The PDK used here is ASAP7 with modified .lib files: the timing, capacitance and power values were changed, while the .lef, .gds and wire RC files are unchanged. All results below are for the modified .lib, and differ from what the original PDK gives.

===== src/rtl/writeback_arbiter.sv =====
// Register-bank writeback arbiter: two one-entry holding slots (ALU, load) committed round-robin onto one write port.
// Latency: a result handshaken at edge N drives write_en during cycle N..N+1 and is committed by the bank at edge N+1.
// Backpressure: x_ready = !x_full || x_granted (registered state only); a stalled slot holds until granted or reset.
// Optional feature macro: WB_BYPASS_EN (same-cycle forwarding of the committing value to the three read ports).

module writeback_arbiter #(
  parameter int DATA_W = 32,
  parameter int IDX_W  = 4
) (
  input  logic                 clk,
  input  logic                 rst_sync,

  input  logic                 alu_valid,
  output logic                 alu_ready,
  input  logic [IDX_W-1:0]     alu_index,
  input  logic [DATA_W-1:0]    alu_data,

  input  logic                 mem_valid,
  output logic                 mem_ready,
  input  logic [IDX_W-1:0]     mem_index,
  input  logic [DATA_W-1:0]    mem_data,

  output logic                 write_en,
  output logic [IDX_W-1:0]     write_index,
  output logic [DATA_W-1:0]    write,

  output logic [(1<<IDX_W)-1:0] pending,

  input  logic [IDX_W-1:0]     read_a_index,
  input  logic [IDX_W-1:0]     read_b_index,
  input  logic [IDX_W-1:0]     read_c_index,
  output logic                 fwd_a_hit,
  output logic                 fwd_b_hit,
  output logic                 fwd_c_hit,
  output logic [DATA_W-1:0]    fwd_a,
  output logic [DATA_W-1:0]    fwd_b,
  output logic [DATA_W-1:0]    fwd_c
);

  localparam int NREG = 1 << IDX_W;

  typedef enum logic {
    SRC_ALU = 1'b0,
    SRC_MEM = 1'b1
  } src_e;

  // Holding slots and round-robin pointer
  logic              alu_full_q, alu_full_d;
  logic [IDX_W-1:0]  alu_idx_q,  alu_idx_d;
  logic [DATA_W-1:0] alu_dat_q,  alu_dat_d;
  logic              mem_full_q, mem_full_d;
  logic [IDX_W-1:0]  mem_idx_q,  mem_idx_d;
  logic [DATA_W-1:0] mem_dat_q,  mem_dat_d;
  src_e              last_grant_q, last_grant_d;

  logic grant_alu;
  logic grant_mem;
  logic grant_valid;
  logic alu_hs;
  logic mem_hs;

  // Grant selection; nothing is granted during reset so held results are dropped without a write
  always_comb begin
    grant_alu = 1'b0;
    grant_mem = 1'b0;
    if (!rst_sync) begin
      if (alu_full_q && mem_full_q) begin
        if (last_grant_q == SRC_MEM) begin
          grant_alu = 1'b1;
        end else begin
          grant_mem = 1'b1;
        end
      end else begin
        grant_alu = alu_full_q;
        grant_mem = mem_full_q;
      end
    end
  end

  assign grant_valid = grant_alu || grant_mem;

  // A slot can take a new result when empty or when it is draining this cycle
  assign alu_ready = rst_sync || !alu_full_q || grant_alu;
  assign mem_ready = rst_sync || !mem_full_q || grant_mem;
  assign alu_hs    = alu_valid && alu_ready;
  assign mem_hs    = mem_valid && mem_ready;

  // Write-port mux; index 0 consumes a grant but never raises write_en
  always_comb begin
    write_index = '0;
    write       = '0;
    if (grant_alu) begin
      write_index = alu_idx_q;
      write       = alu_dat_q;
    end else if (grant_mem) begin
      write_index = mem_idx_q;
      write       = mem_dat_q;
    end
    write_en = grant_valid && (write_index != '0);
  end

  // Pending-write mask for issue hazard checks; r0 is never reported
  always_comb begin
    pending = '0;
    for (int i = 1; i < NREG; i++) begin
      pending[i] = (alu_full_q && (alu_idx_q == IDX_W'(i))) ||
                   (mem_full_q && (mem_idx_q == IDX_W'(i)));
    end
  end

  // Slot and pointer next state: a same-edge handshake refills a draining slot
  always_comb begin
    alu_full_d   = alu_full_q && !grant_alu;
    alu_idx_d    = alu_idx_q;
    alu_dat_d    = alu_dat_q;
    mem_full_d   = mem_full_q && !grant_mem;
    mem_idx_d    = mem_idx_q;
    mem_dat_d    = mem_dat_q;
    last_grant_d = last_grant_q;
    if (alu_hs) begin
      alu_full_d = 1'b1;
      alu_idx_d  = alu_index;
      alu_dat_d  = alu_data;
    end
    if (mem_hs) begin
      mem_full_d = 1'b1;
      mem_idx_d  = mem_index;
      mem_dat_d  = mem_data;
    end
    if (grant_alu) begin
      last_grant_d = SRC_ALU;
    end else if (grant_mem) begin
      last_grant_d = SRC_MEM;
    end
  end

  // State registers; reset empties both slots and lets the ALU win the first tie
  always_ff @(posedge clk) begin
    if (rst_sync) begin
      alu_full_q   <= 1'b0;
      alu_idx_q    <= '0;
      alu_dat_q    <= '0;
      mem_full_q   <= 1'b0;
      mem_idx_q    <= '0;
      mem_dat_q    <= '0;
      last_grant_q <= SRC_MEM;
    end else begin
      alu_full_q   <= alu_full_d;
      alu_idx_q    <= alu_idx_d;
      alu_dat_q    <= alu_dat_d;
      mem_full_q   <= mem_full_d;
      mem_idx_q    <= mem_idx_d;
      mem_dat_q    <= mem_dat_d;
      last_grant_q <= last_grant_d;
    end
  end

`ifdef WB_BYPASS_EN
  // Same-cycle forwarding of the value being committed; write_en already excludes r0
  always_comb begin
    fwd_a_hit = write_en && (write_index == read_a_index);
    fwd_b_hit = write_en && (write_index == read_b_index);
    fwd_c_hit = write_en && (write_index == read_c_index);
    fwd_a     = fwd_a_hit ? write : '0;
    fwd_b     = fwd_b_hit ? write : '0;
    fwd_c     = fwd_c_hit ? write : '0;
  end
`else
  logic unused_read_idx;
  assign unused_read_idx = ^{read_a_index, read_b_index, read_c_index};

  // Forwarding disabled: outputs stay present but are tied off
  always_comb begin
    fwd_a_hit = 1'b0;
    fwd_b_hit = 1'b0;
    fwd_c_hit = 1'b0;
    fwd_a     = '0;
    fwd_b     = '0;
    fwd_c     = '0;
  end
`endif

endmodule


===== config.mk =====
export PLATFORM = asap7
export DESIGN_NAME = writeback_arbiter
export DESIGN_NICKNAME = d
export VERILOG_FILES = /design/src/rtl/writeback_arbiter.sv
export SDC_FILE = /design/constraint.sdc
export NUM_CORES = 1
export LEC_CHECK = 0
export ABC_AREA = 1
export BC_NLDM_LIB_FILES = /design/modified/asap7sc7p5t_AO_RVT_FF_nldm_211120.lib /design/modified/asap7sc7p5t_INVBUF_RVT_FF_nldm_220122.lib /design/modified/asap7sc7p5t_OA_RVT_FF_nldm_211120.lib /design/modified/asap7sc7p5t_SIMPLE_RVT_FF_nldm_211120.lib /design/modified/asap7sc7p5t_SEQ_RVT_FF_nldm_220123.lib
export BUFFER_PORTS_ARGS = -buffer_cell BUFx4_ASAP7_75t_R
export CORE_ASPECT_RATIO = 0.5
export CORE_MARGIN = 1
export CORE_UTILIZATION = 39
export CORNER = BC
export DETAILED_ROUTE_END_ITERATION = 10
export GPL_ROUTABILITY_DRIVEN = 0
export PLACE_DENSITY = 0.67
export REMOVE_ABC_BUFFERS = 1
export SLEW_MARGIN = 20
export SYNTH_ARGS = -nofsm -noshare
export SYNTH_HDL_FRONTEND = slang
export SYNTH_SLANG_ARGS = --single-unit

===== constraint.sdc =====
# times in ps, capacitances in fF
create_clock -name clk -period 210 [get_ports clk]
set_input_delay 31.5 -clock clk [delete_from_list [all_inputs] [get_ports clk]]
set_output_delay 31.5 -clock clk [all_outputs]
set_load 0.5 [all_outputs]

===== asap7_excerpts/config.mk =====
# From asap7/config.mk (excerpt)
# The design's config.mk overrides what is set with ?=.
export DONT_USE_CELLS          = *x1p*_ASAP7* *xp*_ASAP7*
export DONT_USE_CELLS          += SDF* ICG*
export IO_PLACER_H             ?= M4
export IO_PLACER_V             ?= M5
export PLACE_DENSITY ?= 0.60
export MIN_ROUTING_LAYER       ?= M2
export MIN_CLK_ROUTING_LAYER   ?= M4
export MAX_ROUTING_LAYER       ?= M7

===== asap7_excerpts/tech.lef =====
# From asap7/lef/asap7_tech_1x_201209.lef (excerpt)
LAYER M2
  TYPE ROUTING ;
  DIRECTION HORIZONTAL ;
  WIDTH 0.018 ;
  PITCH 0.045 0.036 ;
END M2
LAYER M3
  TYPE ROUTING ;
  DIRECTION VERTICAL ;
  PITCH 0.036 ;
  WIDTH 0.018 ;
END M3
LAYER M4
  TYPE ROUTING ;
  DIRECTION HORIZONTAL ;
  PITCH 0.048 ;
  WIDTH 0.024 ;
END M4
LAYER M5
  TYPE ROUTING ;
  DIRECTION VERTICAL ;
  PITCH 0.048 ;
  WIDTH 0.024 ;
END M5
LAYER M6
  TYPE ROUTING ;
  DIRECTION HORIZONTAL ;
  PITCH 0.064 ;
  WIDTH 0.032 ;
END M6
LAYER M7
  TYPE ROUTING ;
  DIRECTION VERTICAL ;
  PITCH 0.064 ;
  WIDTH 0.032 ;
  TYPE ROUTING ;
  DIRECTION VERTICAL ;
END M7
# From asap7/lef/asap7sc7p5t_28_R_1x_220121a.lef (excerpt)
SITE asap7sc7p5t
  CLASS CORE ;
  SIZE 0.054 BY 0.270 ;
END asap7sc7p5t

===== asap7_excerpts/setRC.tcl =====
# From asap7/setRC.tcl (excerpt)
# Resistance in kohm and capacitance in fF, per um of wire. Final timing uses extracted values instead.
set_layer_rc -layer M2 -resistance 4.62311E-02 -capacitance 1.84542E-01
set_layer_rc -layer M3 -resistance 3.63251E-02 -capacitance 1.53955E-01
set_layer_rc -layer M4 -resistance 2.03083E-02 -capacitance 1.89434E-01
set_layer_rc -layer M5 -resistance 1.93005E-02 -capacitance 1.71593E-01
set_layer_rc -layer M6 -resistance 1.18619E-02 -capacitance 1.76146E-01
set_layer_rc -layer M7 -resistance 1.25311E-02 -capacitance 1.47030E-01
set_wire_rc -signal -resistance 3.23151E-02 -capacitance 1.73323E-01
set_wire_rc -clock -resistance 5.13971E-02 -capacitance 1.44549E-01

===== asap7_excerpts/modified/cells.lib =====
/* modified .lib (not the original values) */
/* Excerpt of the modified library that the flow read. It holds, for a selection of cell families,
   the type with the most total area after synthesis of run 1. Some cells of the worst setup path
   after synthesis of run 1 are included. Delay tables are given for some arcs of that path, cut to
   the rows and columns near its slews and loads. Where several tables fit an arc's edges, the
   slowest sets its delay; tables that set no delay on this path are left out. The other tables are
   samples, cut to their first index points. Units and nominal conditions, the same in each file,
   are given once. Other cells, attributes and tables are omitted. */
/* /design/modified/asap7sc7p5t_AO_RVT_FF_nldm_211120.lib (modified) */
library (asap7sc7p5t_AO_RVT_FF_nldm_211120) {
  delay_model : table_lookup;
  capacitive_load_unit (1,ff);
  leakage_power_unit : "1pW";
  time_unit : "1ps";
  voltage_unit : "1V";
  input_threshold_pct_fall : 50;
  input_threshold_pct_rise : 50;
  nom_voltage : 0.77;
  output_threshold_pct_fall : 50;
  output_threshold_pct_rise : 50;
  slew_lower_threshold_pct_fall : 10;
  slew_lower_threshold_pct_rise : 10;
  slew_upper_threshold_pct_fall : 90;
  slew_upper_threshold_pct_rise : 90;
  lu_table_template (delay_template_7x7_x1) {
    variable_1 : input_net_transition;
    variable_2 : total_output_net_capacitance;
  }
  cell (AOI22x1_ASAP7_75t_R) {
    area : 0.1458;
    leakage_power () {
      value : 261.357;
    }
    pin (Y) {
      direction : output;
      function : "(!A1 * !B1) + (!A1 * !B2) + (!A2 * !B1) + (!A2 * !B2)";
      timing () {
        related_pin : "A1";
        timing_sense : negative_unate;
        timing_type : combinational;
        when : "(A2 * !B1 * B2)";
        cell_rise (delay_template_7x7_x1) {
          index_1 ("10, 20, 40");
          index_2 ("0.72, 1.44, 2.88");
          values ( \
            "10.7793, 12.724, 16.5606", \
            "13.6373, 15.9055, 19.7297", \
            "17.7746, 20.6188, 25.5644" \
          );
        }
      }
    }
    pin (A1) {
      direction : input;
      capacitance : 1.01907;
    }
    pin (A2) {
      direction : input;
      capacitance : 1.13472;
    }
    pin (B1) {
      direction : input;
      capacitance : 0.937711;
    }
    pin (B2) {
      direction : input;
      capacitance : 1.06128;
    }
  }
}
/* /design/modified/asap7sc7p5t_INVBUF_RVT_FF_nldm_220122.lib (modified) */
library (asap7sc7p5t_INVBUF_RVT_FF_nldm_211120) {
  lu_table_template (delay_template_7x7_x1) {
    variable_1 : input_net_transition;
    variable_2 : total_output_net_capacitance;
  }
  power_lut_template (power_template_7x7_x1) {
    variable_1 : input_transition_time;
    variable_2 : total_output_net_capacitance;
  }
  cell (BUFx2_ASAP7_75t_R) {
    area : 0.0729;
    leakage_power () {
      value : 210.488;
    }
    pin (Y) {
      direction : output;
      function : "A";
      timing () {
        related_pin : "A";
        timing_sense : positive_unate;
        timing_type : combinational;
        cell_fall (delay_template_7x7_x1) {
          index_1 ("10, 20, 40");
          index_2 ("2.88, 5.76, 11.52, 23.04");
          values ( \
            "14.4859, 17.6663, 23.4958, 34.8136", \
            "17.1187, 20.3014, 26.0954, 37.407", \
            "21.2212, 24.5124, 30.3825, 41.7086" \
          );
        }
      }
      internal_power () {
        related_pin : "A";
        rise_power (power_template_7x7_x1) {
          index_1 ("5, 10");
          index_2 ("1.44, 2.88");
          values ( \
            "0.236572, 0.247368", \
            "0.229491, 0.238892" \
          );
        }
      }
    }
    pin (A) {
      direction : input;
      capacitance : 0.542419;
    }
  }
  cell (INVx1_ASAP7_75t_R) {
    area : 0.04374;
    leakage_power () {
      value : 48.9243;
    }
    pin (Y) {
      direction : output;
      function : "!A";
      timing () {
        related_pin : "A";
        timing_sense : negative_unate;
        timing_type : combinational;
        cell_rise (delay_template_7x7_x1) {
          index_1 ("20, 40, 80");
          index_2 ("2.88, 5.76, 11.52");
          values ( \
            "12.0557, 17.7584, 29.0338", \
            "16.0805, 22.9565, 34.4105", \
            "21.6457, 30.9025, 44.7701" \
          );
        }
        cell_fall (delay_template_7x7_x1) {
          index_1 ("10, 20");
          index_2 ("0.72, 1.44");
          values ( \
            "4.43282, 5.95253", \
            "5.58105, 7.62015" \
          );
        }
      }
    }
    pin (A) {
      direction : input;
      capacitance : 0.540136;
    }
  }
}
/* /design/modified/asap7sc7p5t_OA_RVT_FF_nldm_211120.lib (modified) */
library (asap7sc7p5t_OA_RVT_FF_nldm_211120) {
  lu_table_template (delay_template_7x7_x1) {
    variable_1 : input_net_transition;
    variable_2 : total_output_net_capacitance;
  }
  cell (OAI21x1_ASAP7_75t_R) {
    area : 0.11664;
    leakage_power () {
      value : 238.094;
    }
    pin (Y) {
      direction : output;
      function : "(!A1 * !A2) + (!B)";
      timing () {
        related_pin : "A1";
        timing_sense : negative_unate;
        timing_type : combinational;
        cell_rise (delay_template_7x7_x1) {
          index_1 ("5, 10, 20");
          index_2 ("0.72, 1.44, 2.88");
          values ( \
            "8.61523, 10.7802, 14.9691", \
            "10.3164, 12.4474, 16.6491", \
            "13.1553, 15.7912, 20.292" \
          );
        }
      }
    }
    pin (A1) {
      direction : input;
      capacitance : 0.892231;
    }
    pin (A2) {
      direction : input;
      capacitance : 0.776822;
    }
    pin (B) {
      direction : input;
      capacitance : 0.992801;
    }
  }
}
/* /design/modified/asap7sc7p5t_SIMPLE_RVT_FF_nldm_211120.lib (modified) */
library (asap7sc7p5t_SIMPLE_RVT_FF_nldm_250407) {
  lu_table_template (delay_template_7x7) {
    variable_1 : input_net_transition;
    variable_2 : total_output_net_capacitance;
  }
  power_lut_template (power_template_7x7) {
    variable_1 : input_transition_time;
    variable_2 : total_output_net_capacitance;
  }
  cell (AND3x1_ASAP7_75t_R) {
    area : 0.08748;
    cell_leakage_power : 103.172;
    leakage_power () {
      value : 103.172;
    }
    pin (Y) {
      direction : output;
      function : "(A * B * C)";
      timing () {
        related_pin : "A";
        timing_sense : positive_unate;
        timing_type : combinational;
        cell_rise (delay_template_7x7) {
          index_1 ("5, 10, 20");
          index_2 ("0.72, 1.44, 2.88");
          values ( \
            "14.1103, 16.4036, 20.3195", \
            "15.2352, 17.5157, 21.4255", \
            "17.465, 19.7575, 23.6797" \
          );
        }
      }
    }
    pin (A) {
      direction : input;
      capacitance : 0.509591;
    }
    pin (B) {
      direction : input;
      capacitance : 0.477709;
    }
    pin (C) {
      direction : input;
      capacitance : 0.503425;
    }
  }
  cell (NAND2x2_ASAP7_75t_R) {
    area : 0.1458;
    cell_leakage_power : 306.699;
    leakage_power () {
      value : 306.699;
    }
    pin (Y) {
      direction : output;
      function : "(!A) + (!B)";
      timing () {
        related_pin : "A";
        timing_sense : negative_unate;
        timing_type : combinational;
        cell_rise (delay_template_7x7) {
          index_1 ("5, 10, 20");
          index_2 ("1.44, 2.88");
          values ( \
            "10.0899, 12.733", \
            "12.2467, 14.9058", \
            "16.015, 19.1979" \
          );
        }
      }
    }
    pin (A) {
      direction : input;
      capacitance : 1.44837;
    }
    pin (B) {
      direction : input;
      capacitance : 1.53301;
    }
  }
  cell (NOR2x1_ASAP7_75t_R) {
    area : 0.08748;
    pin (Y) {
      direction : output;
      function : "(!A * !B)";
      timing () {
        related_pin : "A";
        timing_sense : negative_unate;
        timing_type : combinational;
        cell_fall (delay_template_7x7) {
          index_1 ("20, 40");
          index_2 ("1.44, 2.88");
          values ( \
            "12.7917, 16.5462", \
            "16.5303, 21.4097" \
          );
        }
      }
      timing () {
        related_pin : "B";
        timing_sense : negative_unate;
        timing_type : combinational;
        cell_fall (delay_template_7x7) {
          index_1 ("10, 20, 40");
          index_2 ("2.88, 5.76, 11.52");
          values ( \
            "12.3276, 18.9923, 32.1265", \
            "15.2981, 22.0611, 35.2425", \
            "19.6073, 27.983, 41.5327" \
          );
        }
      }
    }
    pin (A) {
      direction : input;
      capacitance : 0.795291;
    }
    pin (B) {
      direction : input;
      capacitance : 0.806059;
    }
  }
  cell (NOR2x2_ASAP7_75t_R) {
    area : 0.1458;
    cell_leakage_power : 131.2;
    leakage_power () {
      value : 131.2;
    }
    pin (Y) {
      direction : output;
      function : "(!A * !B)";
      internal_power () {
        related_pin : "B";
        rise_power (power_template_7x7) {
          index_1 ("5, 10");
          index_2 ("1.44, 2.88, 5.76");
          values ( \
            "1.47058, 1.5032, 1.52814", \
            "1.43404, 1.46528, 1.4966" \
          );
        }
      }
    }
    pin (A) {
      direction : input;
      capacitance : 1.53907;
    }
    pin (B) {
      direction : input;
      capacitance : 1.6254;
    }
  }
  cell (TIELOx1_ASAP7_75t_R) {
    area : 0.04374;
    cell_leakage_power : 2.48533;
    leakage_power () {
      value : 2.48533;
    }
    pin (L) {
      direction : output;
      function : "0";
    }
  }
}
/* /design/modified/asap7sc7p5t_SEQ_RVT_FF_nldm_220123.lib (modified) */
library (asap7sc7p5t_SEQ_RVT_FF_nldm_220123) {
  lu_table_template (delay_template_7x7) {
    variable_1 : input_net_transition;
    variable_2 : total_output_net_capacitance;
  }
  power_lut_template (passive_power_template_7x1) {
    variable_1 : input_transition_time;
  }
  cell (DFFHQNx1_ASAP7_75t_R) {
    area : 0.2916;
    leakage_power () {
      value : 387.294;
    }
    pin (QN) {
      direction : output;
      function : "IQN";
      timing () {
        related_pin : "CLK";
        timing_sense : non_unate;
        timing_type : rising_edge;
        cell_rise (delay_template_7x7) {
          index_1 ("5, 10, 20");
          index_2 ("2.88, 5.76");
          values ( \
            "48.0622, 58.3639", \
            "49.8016, 60.1265", \
            "52.7379, 63.0413" \
          );
        }
      }
    }
    pin (CLK) {
      direction : input;
      capacitance : 0.485469;
      internal_power () {
        when : "(!D * !QN)";
        fall_power (passive_power_template_7x1) {
          index_1 ("5, 10");
          values ( \
            "0.94162, 0.934019" \
          );
        }
      }
    }
    pin (D) {
      direction : input;
      capacitance : 0.577855;
    }
    ff (IQN,IQNN) {
      clocked_on : "CLK";
      next_state : "!D";
    }
  }
}

Results with the modified .lib:
Cells and area after synthesis of run 1, for the excerpt's cell types.
Instances and area: DFFHQNx1 (count 75, total area 21.870 um^2); NOR2x2 (count 122, total area 17.788 um^2); BUFx2 (count 116, total area 8.456 um^2); OAI21x1 (count 72, total area 8.398 um^2); AOI22x1 (count 35, total area 5.103 um^2); INVx1 (count 116, total area 5.074 um^2); NOR2x1 (count 39, total area 3.412 um^2); AND3x1 (count 8, total area 0.700 um^2); NAND2x2 (count 2, total area 0.292 um^2); TIELOx1 (count 1, total area 0.044 um^2); types not in the excerpt (12) (count 50, total area 7.567 um^2); total (count 636, total area 78.703 um^2).

Slew, load and delay along the worst setup path after synthesis of run 1. OpenSTA, ideal clock, no wires.

Kind: register to output. Launch clock arrival: 0.0 ps.

Arcs: DFFHQNx1 (timing arc CLK -> QN, edge in and out rise -> rise, input transition 0.0 ps, load capacitance 3.47 fF, arc delay 48.4 ps, output arrival 48.4 ps); NOR2x1 (timing arc A -> Y, edge in and out rise -> fall, input transition 33.0 ps, load capacitance 2.34 fF, arc delay 18.0 ps, output arrival 66.5 ps); INVx1 (timing arc A -> Y, edge in and out fall -> rise, input transition 20.9 ps, load capacitance 5.00 fF, arc delay 16.5 ps, output arrival 82.9 ps); NOR2x1 (timing arc B -> Y, edge in and out rise -> fall, input transition 24.8 ps, load capacitance 3.64 fF, arc delay 18.2 ps, output arrival 101.1 ps); BUFx2 (timing arc A -> Y, edge in and out fall -> fall, input transition 24.4 ps, load capacitance 10.05 fF, arc delay 25.6 ps, output arrival 126.7 ps); AOI22x1 (timing arc A1 -> Y, edge in and out fall -> rise, input transition 23.4 ps, load capacitance 0.54 fF, arc delay 13.7 ps, output arrival 140.4 ps); INVx1 (timing arc A -> Y, edge in and out rise -> fall, input transition 15.5 ps, load capacitance 0.50 fF, arc delay 4.5 ps, output arrival 145.0 ps).

Data arrival time: 145.0 ps. Data required time: 178.5 ps. Slack: 33.5 ps.

Results with the modified .lib:
==> results of run 1 <==
[layout by cell type (no fill, tap or decap), types with 2 or more instances in the layout]
cell type and count:
AND3x1 8, NOR3x1 4, BUFx6f 11, AO32x1 2, DFFHQNx1 74, NOR2x1 37
TIELOx1 100, AND2x2 6, BUFx3 12, AO22x1 12, INVx4 2, BUFx4 103
BUFx4f 35, INVx1 112, AND2x4 2, OAI21x1 72, NOR2x2 124, AO21x1 2
NOR3x2 4, AOI22x1 35, NAND2x2 3, INVx3 6, INVx2 3
[what timing repair did]
| item | 4_1_cts | 5_1_grt |
|---|---|---|
| resized for setup | 42 | 18 |
| gates cloned | 2 | 0 |
| pin swaps | 18 | 15 |
| endpoints found under the hold margin | 0 | 0 |
| setup endpoints to repair | 33 | 35 |
| setup buffers | 8 | 4 |
[registers in the layout, indices dropped and copies added, names as in the netlist]
| name | cells |
|---|---|
| alu_dat_q | 32 |
| mem_dat_q | 32 |
| alu_idx_q | 4 |
| mem_idx_q | 4 |
| alu_full_q | 1 |
| last_grant_q | 1 |
| mem_full_q | 1 |
[metal layers]
layer,wire (µm),share of wire,vias to the layer above,track usage
M7,0,0,-,0
M6,0,0,0,0
M5,135,0.087,0,0.0403
M4,157,0.10,144,0.0300
M3,719,0.46,311,0.141
M2,544,0.35,2500,0.147
M1,-,-,2013,-
[power breakdown]
part / switching [mW] / internal (mW)
clock network: 0.191 / 0.141
logic: 0.188 / 0.185
registers: 0.0153 / 0.746
[worst max-delay path by stage]
stage | startpoint | end | slack, ps | depth (start not counted)
2_1_floorplan | rst_sync | alu_full_q$_SDFF_PP0_ | -26 | 2
3_3_place_gp | mem_full_q$_SDFF_PP0_ | write[29] | 19 | 7
3_5_place_dp | mem_full_q$_SDFF_PP0_ | write[29] | 16 | 7
4_1_cts | last_grant_q$_SDFFE_PP1P_ | write_en | -6 | 8
5_1_grt | last_grant_q$_SDFFE_PP1P_ | write_en | -16 | 8
6_report | last_grant_q$_SDFFE_PP1P_ | write[29] | -8 | 7
[layout make-up]
type | instances | area (µm²)
Inverter | 119 | 5.57
Fill cell | 1057 | 102
Timing Repair Buffer | 153 | 16.7
Clock buffer | 10 | 1.04
Tie cell | 100 | 4.37
Multi-Input combinational cell | 311 | 40.6
Sequential cell | 75 | 21.9
Tap cell | 72 | 2.10
Clock inverter | 6 | 0.452
[per-stage QoR]
step	hold slack (ps)	setup TNS, ps
2_1_floorplan	32.7	-2634
3_3_place_gp	46.4	0
3_5_place_dp	47.1	0
4_1_cts	3.51	-89.6
5_1_grt	1.75	-338
6_report	4.96	-114
[cell families after synthesis]
family	share of synthesized area
AO/OA/AOI/OAI	0.197
AND/OR/NAND/NOR	0.310
other	0.000556
buffers and inverters	0.215
flip-flops	0.278
[tightest hold or removal path, delay by kind of cell]
family        cells  cell delay (ps)
buf+inv           1               13
simple gates      2               13
==> reports/results.ini, run 1 <==
[grt]
grt_max_degree=37
grt_pass1_wl_mm=2.49
overflow=0
grt_usage=0.0728
first_global_vias=5142

[route]
drtIter0Drc=100
post_drt_wl_per_cell_um=1.84
drtAntennaViolNets=0
drt_wl_total_mm=1.56
vias=4968
dr.pass1.iters=3
vias_per_cell=5.87
drc=0

[hold_path]
worstHoldStart=alu_index[3]
hold_end=alu_idx_q[3]$_SDFFE_PP0P_
worstHoldPathCells=3
worstHoldPathType=input pin to flop

[layout]
drive_above_1_share=0.408
postLayoutCoreUtil=0.476
final_cells=846
final_cell_area_um2=92.7
antennaDiodeCount=0
area_growth_pct=17.7
nets=857

[critical_path]
crit_chain=BUFx6f, NOR2x2, NOR2x2, BUFx12f, AOI22x1, INVx1, BUFx4f
start_kind=flop
path_buf_inv=4
critPathArrivalTime_ps=187
rr_startpoint=last_grant_q$_SDFFE_PP1P_
crit_path_max_fanout=16
cp.required_ps=179
r2r_end=mem_dat_q[25]$_SDFFE_PP0P_
cp_slowest_cell=DFFHQNx2
crit_path_max_incr_delay_ps=55
critical_path_class=flop to output pin
critPathMostFrequentCell=NOR2x2
cp-end-kind=output pin
reg2reg_slack_ps=12
critical_path.top_delay_family=flip-flops
r2r_cells=9

[power]
leakage_nw=120
power_density_mw_per_mm2=15800
vdd_ir_drop_max_mv=4.27
total_power_mw=1.47

[clocking]
clkSinkCount=75
cts_max_level=3
cts_tree=built
cts_buffer_depth=2
cts_hold_buf=0
clk_latency_ps=39
cts-root-buf=BUFx4
clk_pin_slew_ps=15
cts_made_buffers=9

[floorplan]
fp.dieW_um=22.1
fp-row-count=36
pin_count=242
initial_utilization=0.404
floorplan.core_area_um2=195
dieArea_um2=266
dieHeight_um=12.0

[yosys]
synth-seq-cells=75
yosysSeqAreaShare=0.278
synthTopCellsByArea=DFFHQNx1 (28%), NOR2x2 (23%), BUFx2 (11%)
postSynthCellCount=636
yosys-top-cells-count=NOR2x2 (122), BUFx2 (116), INVx1 (116)
synth-warning-count=1
syn_area_um2=78.7
yosysMostFrequentCell=NOR2x2
synthDistinctLibCells=22
syn_avg_cell_area_um2=0.124
yosysTopAreaCellShare=0.278
synthArstFlopShare=0
ys.flop_type=DFFHQNx1
yosysTopAreaCell=DFFHQNx1

[timing]
worst_pin_slew_ps=64.4
final.min_clock_period_ps=218
slew_viol_final=0
finalWorstSetupSlack_ps=-8.07
finalHoldViolCount=0
final.setup_skew_ps=2.60
rsz0062_at_grt=true
timing.final.crit_share=1.04
slew_headroom=0.799
fmax_ghz=4.59
setup_viol=32

[outcome]
violations=negative setup slack
status=finished, violations left

[placement]
dp_worst_setup_slack_ps=16.4
hpwl_mm=1.18
dpl_cell_area_um2=88.1
place_inst=816
portBuffers=129

[run]
cap_violations=0

No activity file was read; power rests on OpenSTA's default activity.
==> run 2: changes to the inputs <==
--- a/config.mk
+++ b/config.mk
@@ -15,7 +15,6 @@
 export DETAILED_ROUTE_END_ITERATION = 10
 export GPL_ROUTABILITY_DRIVEN = 0
 export PLACE_DENSITY = 0.67
-export REMOVE_ABC_BUFFERS = 1
 export SLEW_MARGIN = 20
 export SYNTH_ARGS = -nofsm -noshare
 export SYNTH_HDL_FRONTEND = slang
Results with the modified .lib:
==> reports/results.ini, run 2 (same netlist as run 1, synthesis figures left out) <==
[outcome]
status=finished, violations left  ; unchanged
violations=negative setup slack  ; unchanged

[timing]
worst_pin_slew_ps=59.4  ; was 64.4 ps
rsz0062_at_grt=true  ; unchanged
slew_headroom=0.814  ; was 0.799
final.min_clock_period_ps=217  ; was 218 ps
holdWs_ps=4.93  ; was 4.96 ps
final.setup_skew_ps=1.94  ; was 2.60 ps
slew_viol_final=0  ; unchanged
finalWorstSetupSlack_ps=-6.75  ; was -8.07 ps
fmax_ghz=4.61  ; was 4.59 GHz
finalHoldViolCount=0  ; unchanged
setup_viol=14  ; was 32
timing.final.crit_share=1.03  ; was 1.04

[layout]
final.fill_count=990  ; was 1057
area_growth_pct=18.2  ; was 17.7%
layout_commonest_cell=NOR2x2  ; unchanged
antennaDiodeCount=0  ; unchanged
nets=864  ; was 857
largestRegisters=alu_dat_q x32, mem_dat_q x32  ; unchanged
final_cell_area_um2=93.1  ; was 92.7 µm²
final_cells=853  ; was 846
drive_above_1_share=0.406  ; was 0.408
layout_common_cells=NOR2x2 (124), INVx1 (114), BUFx4 (105)  ; was NOR2x2 (124), INVx1 (112), BUFx4 (103)

[grt]
overflow=0  ; unchanged
grt_max_degree=37  ; unchanged
grt_usage=0.0724  ; was 0.0728
first_global_vias=5287  ; was 5142
grt_pass1_wl_mm=2.51  ; was 2.49 mm

[critical_path]
critical_path_class=flop to output pin  ; unchanged
reg2reg_slack_ps=17  ; was 12 ps
start_kind=flop  ; unchanged
r2r_cells=9  ; unchanged
r2r_end=mem_dat_q[20]$_SDFFE_PP0P_  ; was mem_dat_q[25]$_SDFFE_PP0P_
crit_path_max_fanout=8  ; was 16
cp.required_ps=179  ; about the same
cp-end-kind=output pin  ; unchanged
crit_chain=BUFx3, INVx4, NOR2x2, NOR2x2, BUFx6f, AOI22x1, INVx1, BUFx4f  ; was BUFx6f, NOR2x2, NOR2x2, BUFx12f, AOI22x1, INVx1, BUFx4f
crit_path_max_incr_delay_ps=48  ; was 55 ps
rr_startpoint=last_grant_q$_SDFFE_PP1P_  ; unchanged
critPathArrivalTime_ps=185  ; was 187 ps
cp_slowest_cell=DFFHQNx2  ; unchanged
critPathMostFrequentCell=NOR2x2  ; unchanged

[floorplan]
pin_count=242  ; unchanged
floorplan.core_area_um2=195  ; unchanged
dieHeight_um=12.0  ; unchanged
fp-row-count=36  ; unchanged
dieArea_um2=266  ; unchanged
initial_utilization=0.404  ; unchanged
fp.dieW_um=22.1  ; unchanged

[placement]
portBuffers=129  ; unchanged
place_inst=823  ; was 816
dpl_cell_area_um2=88.8  ; was 88.1 µm²
hpwl_mm=1.24  ; was 1.18 mm

[clocking]
cts_max_level=3  ; unchanged
cts_tree=built  ; unchanged
clk_latency_ps=38  ; was 39 ps
cts-root-buf=BUFx4  ; unchanged
cts_buffer_depth=2  ; unchanged
clkSinkCount=75  ; unchanged
cts_made_buffers=9  ; unchanged
clk_pin_slew_ps=16  ; was 15 ps
cts_hold_buf=0  ; unchanged

[route]
drtAntennaViolNets=0  ; unchanged
dr.pass1.iters=3  ; unchanged
drc=0  ; unchanged
vias=5051  ; was 4968
post_drt_wl_per_cell_um=1.84  ; about the same
drtIter0Drc=70  ; was 100
vias_per_cell=5.92  ; was 5.87
drt_wl_total_mm=1.57  ; was 1.56 mm

[run]
cap_violations=0  ; unchanged

[hold_path]
worstHoldPathType=input pin to flop  ; unchanged
worstHoldStart=mem_data[15]  ; was alu_index[3]
hold_end=mem_dat_q[15]$_SDFFE_PP0P_  ; was alu_idx_q[3]$_SDFFE_PP0P_
worstHoldPathCells=3  ; unchanged

[power]
leakage_nw=122  ; was 120 nW
vdd_ir_drop_max_mv=4.64  ; was 4.27 mV
total_power_mw=1.48  ; was 1.47 mW
power_density_mw_per_mm2=15900  ; was 15800 mW/mm²

[run 2: changes by cell type in the layout (fill, tap and decap cells not counted), sizes merged]
cell	before	now
BUF	163	171
INV	125	124
[run 2: what timing repair did]
item | in CTS | in global routing
pin swaps | 7 | 30
cloned | 2 | 2
gates resized for setup | 36 | 29
setup buffers | 6 | 4
setup endpoints to repair | 33 | 33
[run 2: how the worst max path moves through the flow]
stage,cells after the start,end,startpoint,slack (ps)
floorplan,6,write[0],alu_full_q$_SDFF_PP0_,34
global placement,7,write[31],mem_full_q$_SDFF_PP0_,18
detailed placement,7,write[31],mem_full_q$_SDFF_PP0_,17
CTS,8,write[31],last_grant_q$_SDFFE_PP1P_,-7
global route,9,write_en,last_grant_q$_SDFFE_PP1P_,-13
finish,8,write[13],last_grant_q$_SDFFE_PP1P_,-7
[run 2: power breakdown]
part	total (mW)	leakage, nW	internal [mW]	switching (mW)
logic	0.378	88.2	0.189	0.189
clock network	0.340	2.49	0.149	0.191
registers	0.760	30.9	0.746	0.0140
[run 2: critical path, delay by kind of cell (launching register included)]
family	cells	cell delay [ps]
AND/OR/NAND/NOR	2	25
AO/OA/AOI/OAI	1	15
flip-flops	1	48
buffers and inverters	5	50
[run 2: stage by stage]
| step | setup WS, ps | setup TNS (ps) | util |
|---|---|---|---|
| floorplan | 33.5 | 0 | - |
| global placement | 17.9 | 0 | 0.456 |
| detailed placement | 17.0 | 0 | 0.456 |
| CTS | -7.28 | -146 | 0.471 |
| global route | -13.3 | -198 | 0.478 |
| finish | -6.75 | -44.5 | 0.478 |
[run 2: layer usage]
layer	share of wire	global-route usage	wire length, µm
M2	0.37	0.152	584
M3	0.45	0.138	702
M4	0.11	0.0347	168
M5	0.071	0.0316	111
M6	0	0	0
M7	0	0	0
[run 2: cell type report]
type                            count  area (µm²)  area share
Inverter                          119        5.54      0.0595
Tap cell                           72        2.10      0.0226
Clock buffer                       11        1.15      0.0124
Clock inverter                      5       0.394     0.00423
Multi-Input combinational cell    311        40.0       0.430
Tie cell                          100        4.37      0.0470
Timing Repair Buffer              160        17.6       0.189
Sequential cell                    75        21.9       0.235
==> run 3: changes to the inputs <==
==> constraint.sdc (replaced) <==
# times in ps, capacitances in fF
create_clock -name clk -period 238 [get_ports clk]
set_input_delay 35.7 -clock clk [delete_from_list [all_inputs] [get_ports clk]]
set_output_delay 35.7 -clock clk [all_outputs]
set_load 0.5 [all_outputs]
Results with the modified .lib:
==> reports/results.ini, run 3 (same netlist as run 1, synthesis figures left out) <==
[grt]
grt_busiest_layer=M2  ; unchanged
first_global_vias=5119  ; was 5287
grt_pass1_wl_mm=2.45  ; was 2.51 mm
gr-usage-m4=0.0371  ; was 0.0347
overflow=0  ; unchanged
grt_max_degree=50  ; was 37
grtUsagem2=0.146  ; was 0.152
grt_usage=0.0712  ; was 0.0724
globalRoutem3Util=0.133  ; was 0.138

[route]
wl_m4_um=175  ; was 168 µm
vias=4936  ; was 5051
drc=0  ; unchanged
post_drt_wl_per_cell_um=1.81  ; was 1.84 µm
wl_m2_um=550  ; was 584 µm
vias_per_cell=5.90  ; was 5.92
drt_wl_total_mm=1.51  ; was 1.57 mm
wl_m3_um=671  ; was 702 µm
drtIter0Drc=39  ; was 70
drtAntennaViolNets=0  ; unchanged
dr.pass1.iters=2  ; was 3

[timing]
timing.final.crit_share=0.954
fmax_ghz=4.40
setup_viol=0  ; was 14
final.min_clock_period_ps=227
final.setup.tns_ps=0  ; was -44.5 ps
final.setup_skew_ps=2.00  ; was 1.94 ps
slew_headroom=0.722  ; was 0.814
worst_pin_slew_ps=89.0  ; was 59.4 ps
finalHoldViolCount=0  ; unchanged
slew_viol_final=0  ; unchanged
rsz0062_at_grt=false  ; was true

[power]
leakage_nw=115  ; was 122 nW
power_density_mw_per_mm2=15300  ; was 15900 mW/mm²
vdd_ir_drop_max_mv=4.71  ; was 4.64 mV
total_power_mw=1.39  ; was 1.48 mW

[floorplan]
floorplan.core_area_um2=195  ; unchanged
fp-row-count=36  ; unchanged
pin_count=242  ; unchanged
dieHeight_um=12.0  ; unchanged
dieArea_um2=266  ; unchanged
initial_utilization=0.404  ; unchanged
fp.dieW_um=22.1  ; unchanged

[clocking]
cts_tree=built  ; unchanged
cts_made_buffers=9  ; unchanged
clkSinkCount=75  ; unchanged
cts_buffer_depth=2  ; unchanged
cts_max_level=3  ; unchanged
clk_pin_slew_ps=16  ; about the same
cts-root-buf=BUFx4  ; unchanged
clk_latency_ps=38  ; about the same
cts_hold_buf=0  ; unchanged

[critical_path]
crit_path_max_fanout=15  ; was 8
critical_path_class=flop to output pin  ; unchanged
cp.required_ps=202  ; was 179 ps
critPathArrivalTime_ps=191  ; was 185 ps
critical_path.top_delay_family=buffers and inverters  ; unchanged
crit_chain=NOR2x1, INVx2, NOR2x2, BUFx4f, AOI22x1, INVx1, BUFx4  ; was BUFx3, INVx4, NOR2x2, NOR2x2, BUFx6f, AOI22x1, INVx1, BUFx4f
crit_path_max_incr_delay_ps=46  ; was 48 ps
path_buf_inv=4  ; was 5
start_kind=flop  ; unchanged
cp-end-kind=output pin  ; unchanged
cp_slowest_cell=DFFHQNx1  ; was DFFHQNx2

[layout]
final_cell_area_um2=90.6  ; was 93.1 µm²
antennaDiodeCount=0  ; unchanged
nets=847  ; was 864
layout_commonest_cell=BUFx4  ; was NOR2x2
final_cells=836  ; was 853
final.fill_count=1014  ; was 990
area_growth_pct=15.2  ; was 18.2%
layout_common_cells=BUFx4 (138), NOR2x2 (123), INVx1 (113)  ; was NOR2x2 (124), INVx1 (114), BUFx4 (105)
largestRegisters=alu_dat_q x32, mem_dat_q x32  ; unchanged
drive_above_1_share=0.391  ; was 0.406

[hold_path]
worstHoldPathType=input pin to flop  ; unchanged

[placement]
dpl_cell_area_um2=87.7  ; was 88.8 µm²
hpwl_mm=1.20  ; was 1.24 mm
portBuffers=129  ; unchanged
place_inst=815  ; was 823

[outcome]
status=finished clean  ; was finished, violations left

[run]
cap_violations=0  ; unchanged

run 3: cell types whose count changed in the layout (fill, tap and decap cells not counted), moves of 2 or more:
| cell | previous run | this run |
|---|---|---|
| BUFx4f | 35 | 2 |
| BUFx16f | 0 | 3 |
| INVx4 | 5 | 3 |
| INVx3 | 0 | 2 |
| BUFx3 | 12 | 9 |
| BUFx4 | 105 | 138 |
| BUFx6f | 18 | 3 |
run 3: repair_timing:
action,CTS,global route
setup buffers,2,3
pin swaps,0,6
setup endpoints to repair,32,32
gates resized for setup,1,8
run 3: final timing paths:
check                            startpoint                         end  slack [ps]  cells past startpoint
hold reg to reg   alu_dat_q[4]$_SDFFE_PP0P_   alu_dat_q[4]$_SDFFE_PP0P_          46                      3
hold / removal                 mem_data[27]  mem_dat_q[27]$_SDFFE_PP0P_           9                      3
setup / recovery      alu_full_q$_SDFF_PP0_                   write[13]          11                      7
setup reg to reg  last_grant_q$_SDFFE_PP1P_  alu_dat_q[12]$_SDFFE_PP0P_          44                      8
run 3: layout make-up:
| class | instances | area, µm² | area share |
|---|---|---|---|
| clock buffers | 12 | 1.88 | 0.0207 |
| clock inverters | 4 | 0.321 | 0.00354 |
| flip-flops and latches | 75 | 21.9 | 0.241 |
| tie cells | 100 | 4.37 | 0.0483 |
| multi-input cells | 311 | 39.9 | 0.440 |
| well taps | 72 | 2.10 | 0.0232 |
| repair buffers | 143 | 14.6 | 0.161 |
| inverters | 119 | 5.54 | 0.0611 |
run 3: worst register-to-register path: stages, from the launching register on:
cell and delay [ps]:
DFFHQNx2 58, INVx4 8, NOR2x2 11, BUFx3 13
NAND2x2 10, AND2x4 21, BUFx3 32, OAI21x1 25
NOR2x2 8
run 3: metrics by stage:
step           setup WS, ps  utilization  hold slack, ps
6_report               10.8        0.465            8.85
5_1_grt                4.49        0.465            5.98
4_1_cts               0.150        0.463            7.30
3_5_place_dp           35.6        0.451            46.1
3_3_place_gp           36.1        0.451            46.1
2_1_floorplan          57.3            -            36.8
run 3: layer usage:
layer,share of wire,vias up
M7,0,-
M4,0.12,132
M2,0.36,2491
M3,0.44,316
M1,-,1997
M5,0.076,0
M6,0,0
run 3: power breakdown:
part | internal (mW) | leakage, nW | switching [mW]
Clock | 0.227 | 4.37 | 0.176
Sequential | 0.658 | 30.9 | 0.0130
Combinational | 0.155 | 79.4 | 0.160
Total | 1.04 | 115 | 0.349
